## src/rtl/av_packet_demux.sv

```systemverilog
// av_packet_demux: splits the Ethernet receive byte stream into video/audio bitstream buffer writes,
// parsing a 3-byte header (stream ID, 16-bit big-endian length) and counting bytes, drops and framing errors.
module av_packet_demux #(
    parameter logic [7:0] VIDEO_ID = 8'hE0,
    parameter logic [7:0] AUDIO_ID = 8'hC0,
    parameter int         CNT_W    = 24
) (
    input  logic             clock,
    input  logic             resetn,
    input  logic             Flush_I,
    input  logic [7:0]       Rx_Data_I,
    input  logic             Rx_Valid_I,
    input  logic             Rx_SOP_I,
    input  logic             Rx_EOP_I,
    output logic             Rx_Ready_O,
    input  logic             Video_Buffer_Full_I,
    output logic             Video_Buffer_Write_O,
    output logic [7:0]       Video_Data_O,
    input  logic             Audio_Buffer_Full_I,
    output logic             Audio_Buffer_Write_O,
    output logic [7:0]       Audio_Data_O,
    output logic [CNT_W-1:0] Video_Byte_Count_O,
    output logic [CNT_W-1:0] Audio_Byte_Count_O,
    output logic [CNT_W-1:0] Drop_Count_O,
    output logic [CNT_W-1:0] Error_Count_O,
    output logic             Error_O
);
    localparam logic [2:0] S_IDLE     = 3'd0;
    localparam logic [2:0] S_LEN_HI   = 3'd1;
    localparam logic [2:0] S_LEN_LO   = 3'd2;
    localparam logic [2:0] S_PAYLOAD  = 3'd3;
    localparam logic [2:0] S_WAIT_EOP = 3'd4;

    localparam logic [1:0] T_NONE = 2'd0;
    localparam logic [1:0] T_VID  = 2'd1;
    localparam logic [1:0] T_AUD  = 2'd2;

    logic [2:0]       state_q, state_d;
    logic [1:0]       tgt_q, tgt_d;
    logic [7:0]       len_hi_q, len_hi_d;
    logic [15:0]      len_q, len_d;
    logic             rdy_q;
    logic             vid_wr_q, vid_wr_d;
    logic [7:0]       vid_data_q, vid_data_d;
    logic             aud_wr_q, aud_wr_d;
    logic [7:0]       aud_data_q, aud_data_d;
    logic             err_q, err_d;
    logic [CNT_W-1:0] vid_cnt_q, vid_cnt_d;
    logic [CNT_W-1:0] aud_cnt_q, aud_cnt_d;
    logic [CNT_W-1:0] drop_cnt_q, drop_cnt_d;
    logic [CNT_W-1:0] err_cnt_q, err_cnt_d;
    logic             accept;
    logic             drop_hit;
    logic [15:0]      len_dec;
    logic [15:0]      len_new;

    function automatic logic [CNT_W-1:0] sat_inc(input logic [CNT_W-1:0] c, input logic en);
        return c + CNT_W'(en & ~&c);
    endfunction

    // rdy_q keeps ready low through reset and for the first cycle after it
    assign Rx_Ready_O = rdy_q & ~(state_q == S_PAYLOAD &
                                  ((tgt_q == T_VID & Video_Buffer_Full_I) |
                                   (tgt_q == T_AUD & Audio_Buffer_Full_I)));
    assign accept  = Rx_Valid_I & Rx_Ready_O;
    assign len_dec = len_q - 16'd1;
    assign len_new = {len_hi_q, Rx_Data_I};

    always_comb begin
        state_d    = state_q;
        tgt_d      = tgt_q;
        len_hi_d   = len_hi_q;
        len_d      = len_q;
        vid_wr_d   = 1'b0;
        aud_wr_d   = 1'b0;
        err_d      = 1'b0;
        drop_hit   = 1'b0;
        if (Flush_I) begin
            state_d = S_IDLE;
            len_d   = '0;
        end else if (accept) begin
            if (Rx_SOP_I) begin
                // a SOP always starts a new packet; one with EOP on it is aborted at once
                err_d    = (state_q != S_IDLE) | Rx_EOP_I;
                tgt_d    = (Rx_Data_I == VIDEO_ID) ? T_VID : (Rx_Data_I == AUDIO_ID) ? T_AUD : T_NONE;
                drop_hit = (Rx_Data_I != VIDEO_ID) & (Rx_Data_I != AUDIO_ID);
                state_d  = Rx_EOP_I ? S_IDLE : S_LEN_HI;
            end else begin
                case (state_q)
                    S_IDLE: state_d = S_IDLE;
                    S_LEN_HI: begin
                        len_hi_d = Rx_Data_I;
                        err_d    = Rx_EOP_I;
                        state_d  = Rx_EOP_I ? S_IDLE : S_LEN_LO;
                    end
                    S_LEN_LO: begin
                        len_d   = len_new;
                        err_d   = Rx_EOP_I & (len_new != 16'd0);
                        state_d = Rx_EOP_I ? S_IDLE : (len_new == 16'd0) ? S_WAIT_EOP : S_PAYLOAD;
                    end
                    S_PAYLOAD: begin
                        vid_wr_d = tgt_q == T_VID;
                        aud_wr_d = tgt_q == T_AUD;
                        len_d    = len_dec;
                        err_d    = Rx_EOP_I ? (len_dec != 16'd0) : (len_dec == 16'd0);
                        state_d  = Rx_EOP_I ? S_IDLE : (len_dec == 16'd0) ? S_WAIT_EOP : S_PAYLOAD;
                    end
                    S_WAIT_EOP: state_d = Rx_EOP_I ? S_IDLE : S_WAIT_EOP;
                    default: state_d = S_IDLE;
                endcase
            end
        end
        vid_data_d = vid_wr_d ? Rx_Data_I : vid_data_q;
        aud_data_d = aud_wr_d ? Rx_Data_I : aud_data_q;
        vid_cnt_d  = sat_inc(vid_cnt_q, vid_wr_d);
        aud_cnt_d  = sat_inc(aud_cnt_q, aud_wr_d);
        drop_cnt_d = sat_inc(drop_cnt_q, drop_hit);
        err_cnt_d  = sat_inc(err_cnt_q, err_d);
    end

    always_ff @(posedge clock or negedge resetn) begin
        if (!resetn) begin
            state_q    <= S_IDLE;
            tgt_q      <= T_NONE;
            len_hi_q   <= '0;
            len_q      <= '0;
            rdy_q      <= 1'b0;
            vid_wr_q   <= 1'b0;
            vid_data_q <= '0;
            aud_wr_q   <= 1'b0;
            aud_data_q <= '0;
            err_q      <= 1'b0;
            vid_cnt_q  <= '0;
            aud_cnt_q  <= '0;
            drop_cnt_q <= '0;
            err_cnt_q  <= '0;
        end else begin
            state_q    <= state_d;
            tgt_q      <= tgt_d;
            len_hi_q   <= len_hi_d;
            len_q      <= len_d;
            rdy_q      <= 1'b1;
            vid_wr_q   <= vid_wr_d;
            vid_data_q <= vid_data_d;
            aud_wr_q   <= aud_wr_d;
            aud_data_q <= aud_data_d;
            err_q      <= err_d;
            vid_cnt_q  <= vid_cnt_d;
            aud_cnt_q  <= aud_cnt_d;
            drop_cnt_q <= drop_cnt_d;
            err_cnt_q  <= err_cnt_d;
        end
    end

    assign Video_Buffer_Write_O = vid_wr_q;
    assign Video_Data_O         = vid_data_q;
    assign Audio_Buffer_Write_O = aud_wr_q;
    assign Audio_Data_O         = aud_data_q;
    assign Video_Byte_Count_O   = vid_cnt_q;
    assign Audio_Byte_Count_O   = aud_cnt_q;
    assign Drop_Count_O         = drop_cnt_q;
    assign Error_Count_O        = err_cnt_q;
    assign Error_O              = err_q;
endmodule
```

## config.mk

```make
export PLATFORM = asap7
export DESIGN_NAME = av_packet_demux
export DESIGN_NICKNAME = d
export VERILOG_FILES = /design/src/rtl/av_packet_demux.sv
export SDC_FILE = /design/constraint.sdc
export NUM_CORES = 1
export LEC_CHECK = 0
export BUFFER_PORTS_ARGS = -buffer_cell BUFx4_ASAP7_75t_R
export CAP_MARGIN = 25
export CORE_MARGIN = 1
export CORE_UTILIZATION = 58
export CORNER = WC
export DETAILED_ROUTE_END_ITERATION = 8
export PLACE_DENSITY = 0.82
export RECOVER_POWER = 25
export SLEW_MARGIN = 10
export SYNTH_ARGS = -nofsm -noshare
export SYNTH_HDL_FRONTEND = slang
export SYNTH_SLANG_ARGS = --single-unit
```

## constraint.sdc

```tcl
# times in ps, capacitances in fF
create_clock -name clock -period 810 [get_ports clock]
set_clock_uncertainty 20 [all_clocks]
set_input_delay 81 -clock clock [delete_from_list [all_inputs] [get_ports clock]]
set_output_delay 81 -clock clock [all_outputs]
set_load 2 [all_outputs]
```

==> results.toml <==
[run]
cap_violations = 0

[power]
leakage_nw = 1700
power_mw = 0.329
irDropWorstVdd_mv = 1.19
power.density_mw_per_mm2 = 2380

[cts]
cts_buffers = 17
cts_root_buffer = "BUFx4"
h-tree-depth = 4
clk_latency_ps = 124
cts_tree = "done"
postCtsSetupRepairBufs = 0
cts.sinks = 145
ctsLongestPathBuffers = 2
clk_pin_slew_ps = 24

[final_layout]
fillers = 956
drive_above_1_share_pct = 32.8
multi_input_area_um2 = 48.6
fin_nets = 1052
seq_area_um2 = 55.0
n_antenna_cell = 0
final_common_cell = "TIEHIx1"
syn2layout_area_growth_pct = 24.1
layout_common_cells = "146 x TIEHIx1, 145 x DFFASRHQNx1, 131 x INVx1, 131 x BUFx4, 57 x XNOR2x2"

[routing]
antenna_left = 0
wl_mm = 2.14
wl_m3_mm = 1.11
routed.top_layer = "M5"
first_iter_violations = 196
first_pass_iters = 4
vias = 7794
post_drt_via_cell_ratio = 6.78
wl_per_cell_um = 1.86
routed-wl-m4_um = 218
drcViolationCount = 0
wl_m2_um = 727

[floorplan]
die_h_um = 15.9
io_pins = 132
num_rows = 51
core_um2 = 190
initial_core_util_pct = 58.5
die_area_um2 = 252
die_x_um = 15.9

[run_status]
status = "finished with violations"
violations = "max-slew violations"

[global_routing]
track_usage_pct = 10.5
grt_pass1_vias = 7254
grt_pass1_wl_mm = 3.43
grt_max_degree = 59
overflow = 0

[timing]
finalCritPeriodShare_pct = 91.5
setup_slack_ps = 68.6
setup_viol = 0
fin_crit_ps = 741
timing.setup.tns_ps = 0
relSlewSlack_pct = -19.4
drv_slew = 110
worst-slew-pin-transition_ps = 382
rsz0062_at_grt = "false"
finalHoldViolCount = 0
max_freq_mhz = 1350

[critical_path]
timing.rr.start = "len_q[0]"
crit_fanout = 19
timing.rr.end = "Error_Count_O[20]"
slowest_delay_ps = 112
slowest_stage = "DFFASRHQNx1"
critPathMostFrequentCell = "AND5x1"
worstPathArrival_ps = 811
r2r_slack_ps = 69
crit_chain = "AND3x1, AND5x1, XOR2x2, AND5x1, AO21x1, AOI22x1, OR4x1, XNOR2x2"
endpoint = "Error_Count_O[20]"
crit_path_end_kind = "flop"
start_kind = "flop"
worstPathRequired_ps = 880
cp-startpoint = "len_q[0]"
reg2reg_depth = 8
path_class = "reg -> reg"

[yosys]
ys_types = 38
syn_inst = 742
synthFlopType = "DFFASRHQNx1"
ys_seq_area_share_pct = 49.3
ys_async_sr_fraction_pct = 100
netlist_area_um2 = 111
syn_avg_cell_area_um2 = 0.150
ys_warn_count = 1
synth-seq-cells = 145

[min_path]
min-delay-start = "Rx_Data_I[4]"
hp-class = "in -> reg"
hold_depth = 3

[place]
gp_congestion = 0.574
dpl_worst_slack_ps = 72.4
port_buffers = 131
dp_hpwl_mm = 1.58
per-layer routing:
metal  track usage [%]  up-vias
M1                   -     2896
M2                23.2     4299
M3                22.0      497
M4                3.08      102
M5                3.12        0
M6                   0        0
M7                   0        -
report_power, final:
part / switching (mW) / total [mW] / internal, mW
Combinational: 0.0260 / 0.0493 / 0.0221
Sequential: 0.00722 / 0.136 / 0.128
Clock: 0.0663 / 0.144 / 0.0780
state kept, by name, indices dropped and copies added, names as in the netlist:
signal	cells
Error_Count_O	24
rdy_q	1
len_q	16
state_q	3
tgt_q	2
Error_O	1
Audio_Buffer_Write_O	1
Drop_Count_O	24
Video_Buffer_Write_O	1
Audio_Byte_Count_O	24
len_hi_q	8
Audio_Data_O	8
Video_Data_O	8
Video_Byte_Count_O	24
timing repair:
action | in CTS | in global routing
endpoints found under the setup margin | 0 | 0
hold buffers | 15 | 1
endpoints found under the hold margin | 121 | 3
kinds of logic after synthesis:
family / Yosys count / share of synthesized area [%]
compound gates: 128 / 13.0
xor+xnor: 69 / 10.0
flops: 145 / 49.3
buf+inv: 156 / 7.08
other cells: 1 / 0.0392
simple gates: 243 / 20.5
Yosys cell counts (all sizes together) (19+ instances only):
cell       instances  area [um^2]
DFFASRHQN        145         55.0
INV              132         5.79
XNOR2             63         10.2
NOR2              42         3.67
OR3               40         3.50
OR4               34         3.47
AO21              33         2.89
AND2              32         2.80
OA21              28         2.86
BUF               24         2.10
NAND2             21         1.84
OAI21             21         2.45
OR2               19         1.66
worst min-delay path by stage:
stage	endpoint	slack [ps]
floorplan	Audio_Buffer_Write_O	33
global placement	Video_Byte_Count_O[23]	67
detailed placement	Video_Byte_Count_O[23]	67
CTS	len_q[6]	0.6
global route	Audio_Data_O[4]	3
finish	Audio_Data_O[4]	9
worst max-delay path, delay by kind of cell (launching register included):
kind            cells  cell delay [ps]
simple gates        4              357
compound gates      2              131
flops               1              112
xor+xnor            2               83
metrics by stage:
step,area (um^2),hold WS [ps],instances,utilization [%]
floorplan,118,32.8,887,-
global placement,133,67.4,1103,69.7
detailed placement,133,67.3,1103,69.7
CTS,138,0.568,1148,72.7
global route,138,2.93,1149,72.7
finish,138,9.37,1149,72.7
layout make-up:
cell class,instances,area share (%)
Tap cell,102,2.15
Sequential cell,145,39.7
Clock inverter,12,0.759
Inverter,132,4.19
Timing Repair Buffer,154,10.9
Tie cell,146,4.62
Clock buffer,18,2.58
Multi-Input combinational cell,440,35.1
Note: power is estimated with default switching activity, not from simulation.
